===== src/rtl/sub3.sv =====
// sub3: pipelined three-operand unsigned subtractor q = a - b - c with valid, stall and sign flag.
module sub3 #(
  parameter int latency = 3,
  parameter int a_bits  = 32,
  parameter int b_bits  = 32,
  parameter int c_bits  = 32,
  parameter int q_bits  = 32
) (
  input  logic              i_clk,
  input  logic              i_rst,
  input  logic              i_ce,
  input  logic              i_valid,
  input  logic [a_bits-1:0] i_a,
  input  logic [b_bits-1:0] i_b,
  input  logic [c_bits-1:0] i_c,
  output logic              o_valid,
  output logic [q_bits-1:0] o_q,
  output logic              o_neg
);
  localparam int W = q_bits + 2;
  logic [W-1:0]       d [latency];
  logic [c_bits-1:0]  c [latency];
  logic [W-1:0]       r [latency];
  logic [latency-1:0] v1, v2;
  logic               unused_bit;
  always_ff @(posedge i_clk) begin
    if (i_rst) begin
      for (int i = 0; i < latency; i++) begin
        d[i] <= '0;
        c[i] <= '0;
        r[i] <= '0;
      end
      v1 <= '0;
      v2 <= '0;
    end else if (i_ce) begin
      d[0]  <= W'(i_a) - W'(i_b);
      c[0]  <= i_c;
      v1[0] <= i_valid;
      r[0]  <= d[latency-1] - W'(c[latency-1]);
      v2[0] <= v1[latency-1];
      for (int i = 1; i < latency; i++) begin
        d[i]  <= d[i-1];
        c[i]  <= c[i-1];
        v1[i] <= v1[i-1];
        r[i]  <= r[i-1];
        v2[i] <= v2[i-1];
      end
    end
  end
  assign o_q        = r[latency-1][q_bits-1:0];
  assign o_neg      = r[latency-1][W-1];
  assign o_valid    = v2[latency-1];
  assign unused_bit = r[latency-1][q_bits];
endmodule

===== config.mk =====
export PLATFORM = ihp-sg13g2
export DESIGN_NAME = sub3
export DESIGN_NICKNAME = d
export VERILOG_FILES = /design/src/rtl/sub3.sv
export SDC_FILE = /design/constraint.sdc
export NUM_CORES = 1
export LEC_CHECK = 0
export BUFFER_PORTS_ARGS = -buffer_cell sg13g2_buf_4
export CAP_MARGIN = 15
export CORE_ASPECT_RATIO = 0.75
export CORE_MARGIN = 22
export CORE_UTILIZATION = 54
export DETAILED_ROUTE_END_ITERATION = 10
export PLACE_DENSITY = 0.86
export REMOVE_ABC_BUFFERS = 1
export SETUP_SLACK_MARGIN = 0.4
export SKIP_CTS_REPAIR_TIMING = 1
export SLEW_MARGIN = 20
export SYNTH_ARGS = -nofsm -noshare
export SYNTH_HDL_FRONTEND = slang
export SYNTH_SLANG_ARGS = --single-unit

===== constraint.sdc =====
create_clock -name i_clk -period 2.09 [get_ports i_clk]
set_clock_uncertainty 0.15 [all_clocks]
set_input_delay 0.3135 -clock i_clk [delete_from_list [all_inputs] [get_ports i_clk]]
set_output_delay 0.3135 -clock i_clk [all_outputs]
set_load 0.02 [all_outputs]

# Word-level counts from Yosys, hierarchy flattened
# Memory sizes are Yosys's and may differ from the RTL's.
# Index checks and enable logic that the tools add are counted.
# word_totals
regBits,6
ram_bits,300
input_bits,100
output_inout_bits,34
word_cells,30
n_memories,3
# op_classes
addsub,2
mux,14
bitwise,9
# memory_table
memory,depth,width,read_ports,rd_ports_with_merged_regs,write_ports,line,text
d,3,34,3,0,3,21,logic [W-1:0] d [latency];
r,3,34,3,0,3,23,logic [W-1:0] r [latency];
c,3,32,3,0,3,22,logic [c_bits-1:0] c [latency];
# op_table
cell,count
2-to-1 mux 34 bit,6
2-to-1 mux 32 bit,3
subtractor 34 x 32 -> 34 bit,1
subtractor 32 x 32 -> 33 bit,1
bitwise OR 1 bit,9
2-to-1 mux 1 bit,5

# Depth between registers and ports, before layout
# Gate-level depths: netlist of the first run.
# logic_depth
ltp_word,4
depth_mapped,16
depth_no_buf,12

# Least setup slack after synthesis of the first run
# OpenSTA, ideal clock, no wires.
# synth_timing
kind,input to register
startpoint,in i_b[4]
endpoint,mem d[0][21] (netlist name)
setup_ns,0.126
arrival_ns,2.019
required_time_ns,1.814
slack_ns,-0.205
stages,15
n_path_buf,3
path_cell_list,buf_4 > nand2b_1 > a221oi_1 > or4_1 > a21oi_2 > a221oi_1 > buf_4 > a221oi_1 > nand3_1 > a21o_1 > buf_4 > a21o_1 > a221oi_1 > mux2_1 > a21oi_1
# synth_lines
item,line,text
"start, declared",14,"input logic [b_bits-1:0] i_b,"
"end, declared",21,

==> results of run 1 <==
## state kept, by name (all words and copies together) (netlist names)
| name | cells |
|---|---|
| r | 99 |
| v2 | 3 |
| v1 | 3 |
| c | 96 |
| d | 99 |
## layout make-up
| cell class | count | area, um2 |
|---|---|---|
| clock buffer | 49 | 2027 |
| clock inverter | 1 | 10.89 |
| fill | 2494 | 17050 |
| inverter | 51 | 279.4 |
| multi-input combinational | 1439 | 13120 |
| sequential | 300 | 14700 |
| tie | 300 | 2177 |
| timing repair buffer | 470 | 4589 |
## placed cells by master, fill, tap and decap left out, types with 21 or more instances in the layout
cell,Yosys,final
nand2_1,542,535
a21oi_1,338,311
tiehi,1,300
dfrbpq_1,300,298
buf_1,186,298
buf_4,12,135
nor2_1,113,100
o21ai_1,70,70
xnor2_1,68,68
nand2b_1,55,53
nor2b_1,55,53
inv_1,51,50
buf_16,0,41
xor2_1,31,31
a21oi_2,2,29
buf_2,8,28
a221oi_1,22,22
nor3_1,26,21
## per-layer routing
layer / global-route usage, % / wire length (um) / up-vias
Metal4: 0.2750 / 2448 / 6
Metal1: - / - / 7642
Metal5: 0 / 15 / -
Metal3: 14.20 / 23380 / 396
Metal2: 23.23 / 29980 / 6429
## logic make-up after synthesis
| family | after synthesis | share of synthesized area [%] |
|---|---|---|
| flops | 300 | 49.91 |
| other cells | 1 | 0.02465 |
| compound gates | 452 | 14.57 |
| buf+inv | 260 | 6.606 |
| mux | 4 | 0.2465 |
| simple gates | 884 | 23.77 |
| xor+xnor | 99 | 4.880 |
## worst reg2reg max path, delay by kind of cell (launching register included)
kind            cells  stage delay (ns)
flops               1             0.20
buf+inv             3             0.26
simple gates        4             0.54
xor+xnor            1             0.11
compound gates      7             0.81
## where the power goes
part	switching [mW]	internal, mW
registers	0.0941	8.11
logic	0.794	0.636
clock network	1.65	3.09
total	2.54	11.8
## metrics by stage
step                      instance area [um2]  setup slack [ns]  power [mW]  instances  setup TNS, ns
after global routing                    36900           -0.3034       14.80       2610         -5.057
after CTS                               36190           -0.2099       14.30       2578         -2.144
after detailed placement                34150           -0.5281       9.541       2528         -6.671
final                                   36900           -0.1534       14.38       2610         -1.179
after floorplan                         29950            -1.330       8.965       2090        -305.13
after global placement                  34150           -0.3527       9.482       2528         -3.291
## worst paths after layout
check | from | end | slack, ns | cells after the start
setup / recovery | i_b[0] | d[0][21]$_SDFFCE_PN0P_ | -0.15 | 14
hold / removal | i_c[21] | c[0][21]$_SDFFCE_PN0P_ | 0.03 | 3
setup reg to reg | d[0][84]$_SDFFCE_PN0P_ | r[0][28]$_SDFFCE_PN0P_ | -0.11 | 15
hold reg to reg | c[0][43]$_SDFFCE_PN0P_ | c[0][75]$_SDFFCE_PN0P_ | 0.14 | 2
==> results by group, run 1 <==
CTS
  • CTS H-Tree Depth: 3
  • CTS tree: built
  • Sink Count: 300
  • CTS buffer count: 47
  • Root buf cell: buf_8
  • Clk slew on worst S/H paths: 0.03 ns
  • Clock Latency Late Sink: roughly 0.31 ns
  • CTS Buffer Depth: 3

Synthesis
  • Sequential share of the synthesized area: 49.91%
  • Cell taking the most area after synthesis: dfrbpq_1
  • Most common cell in the netlist: nand2_1
  • Share of Yosys cell area claimed by the top area cell type: between 40% and 50%
  • Post-synthesis register bit count: 300
  • Top_reg_cell synth: dfrbpq_1
  • Synth cell types: 34
  • Mapped cell area: about 29000 um2
  • Synth top area cells: dfrbpq_1 (50%), nand2_1 (13%), a21oi_1 (10%)
  • Top cell types by occurrence after synthesis: nand2_1 (542), a21oi_1 (338), dfrbpq_1 (300)
  • Yosys warning total: 1
  • Avg Inst Size Synth: 14.72 um2
  • Syn Inst Count: 2000

Timing
  • Peak Freq: between 400 and 500 MHz
  • Hold slack: 0.03459 ns
  • Fin crit period: roughly 2.2 ns
  • Slew headroom: 88.32%
  • Final slew viol count: 0
  • Tcrit/Tclk final: 107.3%
  • Finish-stage setup viols: 18
  • Endpoints failing hold: 0
  • Setup repair after global routing missed its margin: true
  • Final WS setup: -0.1534 ns
  • Pins over their fanout limit: 0
  • Worst Tran Pin Value: between 0.2 and 0.3 ns

Setup path
  • CP peak stage delay: roughly 0.23 ns
  • Startpoint Class: input pin
  • Worst Setup End Kind: flip-flop
  • Critical Path RT: between 2 and 2.5 ns
  • Slowest-stage cell, CP: mux2_1
  • Crit path max-delay family: compound AO/OA/AOI/OAI gates
  • CP bufs+invs: 2
  • CP cell instances: buf_16 -> nor2b_2 -> a221oi_1 -> a22oi_1 -> a21oi_2 -> a221oi_1 -> buf_4 -> a221oi_1 -> nand3_1 -> a21o_2 -> a21o_1 -> a221oi_1 -> mux2_1 -> a21oi_2
  • WS Path Type: input pin to flip-flop
  • Worst Path Max Fanout: 5
  • Worst Path Arrival: around 2.3 ns
  • Critical Path Most Common Cell: a221oi_1

Placement
  • Hpwl dp: 42610 um
  • Buffers on Ports: between 100 and 150
  • Routability cong.: 0.5208

Global routing
  • Gr usage total: a little under a tenth
  • First-pass GRT wire length: about 90000 um
  • Largest net degree at the start of global routing: 9
  • GRT overflow: 0
  • Vias in the first global route: about 15000
  • Initial antenna violation count: 0

Job
  • Max-cap violation count: 0

Power and ir drop
  • P_leak: between 1000 and 1500 nW
  • Cell Pwr Density: about 390 nW/um2
  • Peak supply drop: between 0.008 and 0.009 V

Floorplanning
  • Chip Height: around 250 um
  • Full die area: 77230 um2
  • Core Region: 53950 um2
  • Initial Utilization: ~55%
  • Num ports: 134
  • FP Rows: 53
  • Tapcells: 0
  • Die W: approximately 310 um

Route
  • Drt drc: 0
  • DR vias/cell: roughly 5.5
  • First-pass DRT Iterations: 7
  • Initial DRC count: approximately 830
  • DR WL/cell: about 21 um
  • Via count: around 14000
  • Routed WL: ~56000 um
  • Antenna viol nets, final: 0

Finish
  • Antenna Cells: 0
  • Util after Layout: between 60% and 70%
  • Nets: 2709
  • Share of layout cells above drive strength 1: 11.11%
  • Area grow syn2layout: 25.32%

Outcome
  • Status: complete, but fails checks
  • Violated checks: negative setup slack

Hold path
  • Min-Delay Path Class: input pin to flip-flop
Note: power is estimated with default switching activity, not from simulation.
==> run 2: changes to the inputs <==
--- a/config.mk
+++ b/config.mk
@@ -9,9 +9,9 @@
 export CAP_MARGIN = 15
 export CORE_ASPECT_RATIO = 0.75
 export CORE_MARGIN = 22
-export CORE_UTILIZATION = 54
+export CORE_UTILIZATION = 55
 export DETAILED_ROUTE_END_ITERATION = 10
-export PLACE_DENSITY = 0.86
+export PLACE_DENSITY = 0.84
 export REMOVE_ABC_BUFFERS = 1
 export SETUP_SLACK_MARGIN = 0.4
 export SKIP_CTS_REPAIR_TIMING = 1
==> constraint.sdc (replaced) <==
create_clock -name i_clk -period 2.9 [get_ports i_clk]
set_clock_uncertainty 0.15 [all_clocks]
set_input_delay 0.435 -clock i_clk [delete_from_list [all_inputs] [get_ports i_clk]]
set_output_delay 0.435 -clock i_clk [all_outputs]
set_load 0.02 [all_outputs]
==> run 2 against run 1 <==
- the flow now finishes without violations
- routed wire length shrank 4.8%
- die area fell by 1.5%
- sequential power decreased by 28%
- largest cell class unchanged
- final cell count is 6.1% lower
==> results by group, run 2 (synthesis gave the netlist of run 1 again) <==
Route
  • Antenna viol nets, final: 0 (unchanged)
  • Routed WL: 53130 um (-4.8%)
  • DR vias/cell: 5.565 (+0.35%)
  • Via count: 13640 (-5.8%)
  • First-pass DRT Iterations: 4 (-3)
  • DR WL/cell: 21.68 um (+1.4%)
  • Initial DRC count: 708 (-14%)
  • Drt drc: 0 (unchanged)

Timing
  • Setup repair after global routing missed its margin: false
  • Final slew viol count: 0 (unchanged)
  • Fin crit period: about 2.4 ns
  • Slew headroom: 87.80% (-0.52 points)
  • Tcrit/Tclk final: between 80% and 90%
  • Finish-stage setup viols: 0 (-18)
  • Worst Tran Pin Value: 0.3058 ns (+0.01294 ns)
  • Pins over their fanout limit: 0 (unchanged)
  • Endpoints failing hold: 0 (unchanged)
  • Hold slack: 0.1428 ns (+0.1082 ns)
  • Final WS setup: 0.5198 ns (+0.6732 ns)
  • Peak Freq: ~420 MHz

Global routing
  • Largest net degree at the start of global routing: 9 (unchanged)
  • GRT overflow: 0 (unchanged)
  • Initial antenna violation count: 0 (unchanged)
  • First-pass GRT wire length: 87150 um (-2.8%)
  • Vias in the first global route: 14310 (-2.4%)
  • Gr usage total: 9.202% (+0.0098 points)

Setup path
  • Worst Path Arrival: 2.41 ns (+0.14 ns)
  • Startpoint Class: input pin
  • Slowest-stage cell, CP: a221oi_1
  • CP cell instances: buf_4 -> xnor2_1 -> nand2_1 -> or4_1 -> a21oi_2 -> a221oi_1 -> buf_4 -> a221oi_1 -> a21oi_1 -> a21o_2 -> a21o_1 -> a221oi_1 -> mux2_1 -> a21oi_1
  • Worst Path Max Fanout: 7 (+2)
  • CP peak stage delay: 0.21 ns (-0.02 ns)
  • WS Path Type: input pin to flip-flop
  • Critical Path RT: 2.92 ns (+0.81 ns)
  • Worst Setup End Kind: flip-flop
  • Critical Path Most Common Cell: a221oi_1

Finish
  • Number of fill cells: 2542 (+1.9%)
  • Layout Cells excl Fill: 2451 (-6.1%)
  • Nets: 2550 (-5.9%)
  • Commonest cells after routing, fill and taps aside: nand2_1 (542), a21oi_1 (337), tiehi (300)
  • Biggest regs: d: 99 flops, r: 99 flops, c: 96 flops
  • Antenna Cells: 0 (unchanged)
  • Leading cell type in the layout, fill and taps excluded: nand2_1
  • Design Area, Final: 35270 um2 (-4.4%)
  • Area grow syn2layout: 19.77%
  • Share of layout cells above drive strength 1: 8.405% (-2.7 points)

Placement
  • Routability cong.: 0.5390 (+3.5%)
  • DP Cell Count: 2377 (-6.0%)
  • Worst slack at placement: -0.04903 ns (+0.4790 ns)
  • Placed Instance Area: 33000 um2 (-3.4%)
  • Buffers on Ports: 133 (unchanged)
  • Hpwl dp: 41630 um (-2.3%)

CTS
  • CTS buffer count: 47 (unchanged)
  • CTS tree: built
  • CTS H-Tree Depth: 3 (unchanged)
  • CTS Buffer Depth: 3 (unchanged)
  • Clk slew on worst S/H paths: 0.03 ns (about the same)
  • Sink Count: 300 (unchanged)
  • Root buf cell: buf_8
  • Clock Latency Late Sink: 0.31 ns (about the same)

Job
  • Max-cap violation count: 0 (unchanged)

Power and ir drop
  • Cell Pwr Density: 290.0 nW/um2 (-26%)
  • Total power: 10.23 mW (-29%)
  • P_leak: 1268 nW (-2.2%)
  • Peak supply drop: 0.008933 V (+11%)

Floorplanning
  • FP Rows: 52 (-1.9%)
  • Die W: 311.2 um (-0.79%)
  • Chip Height: 244.4 um (-0.75%)
  • Tapcells: 0 (unchanged)
  • Core Region: 52460 um2 (-2.8%)
  • Num ports: 134 (unchanged)
  • Initial Utilization: 56.13% (+1.5 points)
  • Full die area: 76050 um2 (-1.5%)

Outcome
  • Status: finished, final reports clean

Hold path
  • Min-Delay Path Class: flip-flop to flip-flop
## run 2: layout make-up
| cell class | count | area (um2) | area share [%] |
|---|---|---|---|
| sequential | 300 | 14700 | 41.68 |
| multi-input combinational | 1439 | 12830 | 36.39 |
| timing repair buffer | 311 | 3242 | 9.194 |
| tie | 300 | 2177 | 6.174 |
| clock buffer | 49 | 2027 | 5.747 |
| inverter | 51 | 277.6 | 0.7872 |
| clock inverter | 1 | 10.89 | 0.03087 |
## run 2: path summary, 6_finish.rpt
kind | to | cells past startpoint | start | slack, ns
worst max-delay path | d[0][21]$_SDFFCE_PN0P_ | 14 | i_a[7] | 0.52
worst min-delay path | c[0][49]$_SDFFCE_PN0P_ | 2 | c[0][17]$_SDFFCE_PN0P_ | 0.14
worst max register to register | r[0][29]$_SDFFCE_PN0P_ | 14 | d[0][68]$_SDFFCE_PN0P_ | 0.57
worst min register to register | c[0][49]$_SDFFCE_PN0P_ | 2 | c[0][17]$_SDFFCE_PN0P_ | 0.14
## run 2: worst max-delay path: cells and delay by family
| kind | cells | cell delay (ns) |
|---|---|---|
| multiplexers | 1 | 0.21 |
| AO/OA/AOI/OAI | 8 | 1.09 |
| AND/OR/NAND/NOR | 2 | 0.32 |
| XOR/XNOR | 1 | 0.13 |
| buffers and inverters | 2 | 0.19 |
## run 2: through the flow
stage	util (%)	TNS [ns]
after floorplan	-	-123.26
after global placement	62.91	0
after detailed placement	62.91	-0.04903
after CTS	66.80	0
after global routing	67.23	0
final	67.23	0
## run 2: metal layers
layer   routed length [um]  track usage (%)  part of all wire [%]  vias up
Metal1                   -                -                     -     7342
Metal2               28650            23.29                    54     6030
Metal3               23090            14.50                    43      265
Metal4                1390          0.04024                   2.6        2
Metal5                   1                0                0.0019        -
## run 2: where the power goes
part | switching, mW | internal [mW]
combinational | 0.525 | 0.378
clock | 1.18 | 2.23
sequential | 0.0686 | 5.84
total | 1.78 | 8.45
==> run 3: changes to the inputs <==
==> constraint.sdc (replaced) <==
create_clock -name i_clk -period 2.2 [get_ports i_clk]
set_clock_uncertainty 0.15 [all_clocks]
set_input_delay 0.33 -clock i_clk [delete_from_list [all_inputs] [get_ports i_clk]]
set_output_delay 0.33 -clock i_clk [all_outputs]
set_load 0.02 [all_outputs]
==> run 3 against run 2 <==
- the flow now finishes with violations (negative setup slack)
- sequential power increased by 32%
- final area up 4.0%
- clock power up 32%
- via count grew 5.0%
- largest power group unchanged
==> results by group, run 3 (synthesis gave the netlist of run 1 again) <==
Hold path
  • Min-Delay Path Class: input pin to flip-flop

Global routing
  • Vias in the first global route: 14410 (+0.68%)
  • First-pass GRT wire length: 87000 um (-0.17%)
  • Gr usage total: 9.159% (-0.043 points)
  • Largest net degree at the start of global routing: 9 (unchanged)
  • Initial antenna violation count: 0 (unchanged)
  • GRT overflow: 0 (unchanged)

Outcome
  • Violated checks: negative setup slack
  • Status: complete, but fails checks

Floorplanning
  • Core Region: 52460 um2 (unchanged)
  • Tapcells: 0 (unchanged)
  • Initial Utilization: 56.13% (unchanged)
  • FP Rows: 52 (unchanged)
  • Die W: 311.2 um (unchanged)
  • Chip Height: 244.4 um (unchanged)
  • Num ports: 134 (unchanged)
  • Full die area: 76050 um2 (unchanged)

Finish
  • Nets: 2678 (+5.0%)
  • Share of layout cells above drive strength 1: 11.52% (+3.1 points)
  • Antenna Cells: 0 (unchanged)
  • Biggest regs: d: 99 flops, r: 99 flops, c: 96 flops
  • Leading cell type in the layout, fill and taps excluded: nand2_1
  • Util after Layout: 69.93% (+2.7 points)
  • Area grow syn2layout: 24.59%
  • Commonest cells after routing, fill and taps aside: nand2_1 (536), a21oi_1 (311), tiehi (300)

CTS
  • CTS H-Tree Depth: 3 (unchanged)
  • Clock Latency Late Sink: 0.31 ns (about the same)
  • Sink Count: 300 (unchanged)
  • CTS buffer count: 47 (unchanged)
  • Clk slew on worst S/H paths: 0.03 ns (about the same)
  • Root buf cell: buf_8
  • CTS tree: built
  • CTS Buffer Depth: 3 (unchanged)

Route
  • Initial DRC count: 824 (+16%)
  • Via count: 14320 (+5.0%)
  • Top Metal Used: Metal5
  • Metal4 WL post-DR: 1717 um (+24%)
  • Antenna viol nets, final: 0 (unchanged)
  • Drt drc: 0 (unchanged)
  • Metal3 WL: 23820 um (+3.1%)
  • DR WL/cell: 21.53 um (-0.70%)
  • Routed WL: 55520 um (+4.5%)
  • Metal2 Wirelength: 29970 um (+4.6%)
  • DR vias/cell: 5.551 (-0.24%)
  • First-pass DRT Iterations: 5 (+1)

Placement
  • Hpwl dp: 41530 um (-0.24%)
  • Buffers on Ports: 133 (unchanged)
  • Routability cong.: 0.5400 (+0.19%)
  • Worst slack at placement: -0.4536 ns (-0.4045 ns)

Timing
  • Tcrit/Tclk final: 104.4%
  • Slew headroom: 87.81% (about the same)
  • Setup repair after global routing missed its margin: true
  • Fin crit period: 2.296 ns
  • Worst Tran Pin Value: 0.3055 ns (-0.0002487 ns)
  • Setup TNS: -0.2722 ns (-0.2722 ns)
  • Finish-stage setup viols: 6 (+6)
  • Endpoints failing hold: 0 (unchanged)
  • Pins over their fanout limit: 0 (unchanged)
  • Peak Freq: between 400 and 500 MHz
  • Final slew viol count: 0 (unchanged)
  • Final WS setup: -0.09627 ns (-0.6161 ns)

Setup path
  • CP peak stage delay: 0.22 ns (about the same)
  • CP bufs+invs: 3 (+1)
  • Critical Path RT: 2.24 ns (-0.68 ns)
  • Worst Setup End Kind: flip-flop
  • Slowest-stage cell, CP: a221oi_1
  • Worst Path Arrival: 2.33 ns (-0.08 ns)
  • CP cell instances: buf_16 -> nor2b_2 -> a221oi_1 -> a22oi_1 -> a21oi_2 -> a221oi_1 -> buf_8 -> a221oi_1 -> nand3_1 -> a21o_2 -> a21o_1 -> buf_1 -> a221oi_1 -> or3_1 -> and4_1
  • Startpoint Class: input pin
  • Critical Path Most Common Cell: a221oi_1
  • Worst Path Max Fanout: 5 (-2)
  • WS Path Type: input pin to flip-flop
  • Crit path max-delay family: compound AO/OA/AOI/OAI gates

Power and ir drop
  • P_leak: 1215 nW (-4.2%)
  • Peak supply drop: 0.01093 V (+22%)
  • Total power: 13.65 mW (+33%)
  • Cell Pwr Density: 372.2 nW/um2 (+28%)

Job
  • Max-cap violation count: 0 (unchanged)
## run 3: cell types whose count changed in the layout (fill, tap and decap cells not counted), moves of 16 or more
cell | before | now
nor2_1 | 113 | 97
buf_1 | 170 | 277
a21oi_2 | 3 | 29
buf_2 | 7 | 23
a21oi_1 | 337 | 311
nor2_2 | 0 | 16
## run 3: cell type report
cell class / count / area (um2)
multi-input combinational: 1439 / 13160
fill: 2409 / 15770
sequential: 300 / 14710
clock inverter: 1 / 10.89
clock buffer: 49 / 2027
timing repair buffer: 439 / 4322
tie: 300 / 2177
inverter: 51 / 279.4
## run 3: per-stage QoR
| stage | hold WS [ns] | instance area [um2] | cells |
|---|---|---|---|
| 5_1_grt | 0.003062 | 36690 | 2579 |
| 6_report | 0.04990 | 36690 | 2579 |
| 4_1_cts | 0.02282 | 35760 | 2522 |
| 3_5_place_dp | 0.1345 | 33720 | 2472 |
| 2_1_floorplan | 0.1155 | 29950 | 2090 |
| 3_3_place_gp | 0.1310 | 33720 | 2472 |
## run 3: final timing paths
check                                       startpoint                      to  slack, ns  cells past startpoint
worst max-delay path                            i_b[0]  d[0][24]$_SDFFCE_PN0P_       -0.1                     15
worst min-delay path                            i_c[2]   c[0][2]$_SDFFCE_PN0P_       0.05                      3
worst max register to register  c[0][77]$_SDFFCE_PN0P_  r[0][29]$_SDFFCE_PN0P_          0                     14
worst min register to register  r[0][21]$_SDFFCE_PN0P_  r[0][55]$_SDFFCE_PN0P_       0.14                      2
## run 3: routing by layer
layer	global-route usage [%]	vias to the layer above
Metal3	14.53	323
Metal4	0.1552	4
Metal1	-	7589
Metal5	0	-
Metal2	22.95	6401
## run 3: power by group
group          switching (mW)  internal, mW  total (mW)
clock network            1.55          2.94        4.49
logic                   0.755         0.607        1.36
registers              0.0924          7.71        7.80
## run 3: worst register-to-register path, stage by stage (launching register included)
cell      delay, ns
dfrbpq_2       0.18
nand2b_2       0.11
a221oi_1       0.08
a221oi_1       0.20
buf_2          0.14
o21ai_1        0.07
a22oi_1        0.13
and4_1         0.23
a21o_2         0.11
nand4_1        0.17
buf_2          0.14
nand4_1        0.04
nand3b_1       0.13
xnor2_1        0.12
a21oi_1        0.08
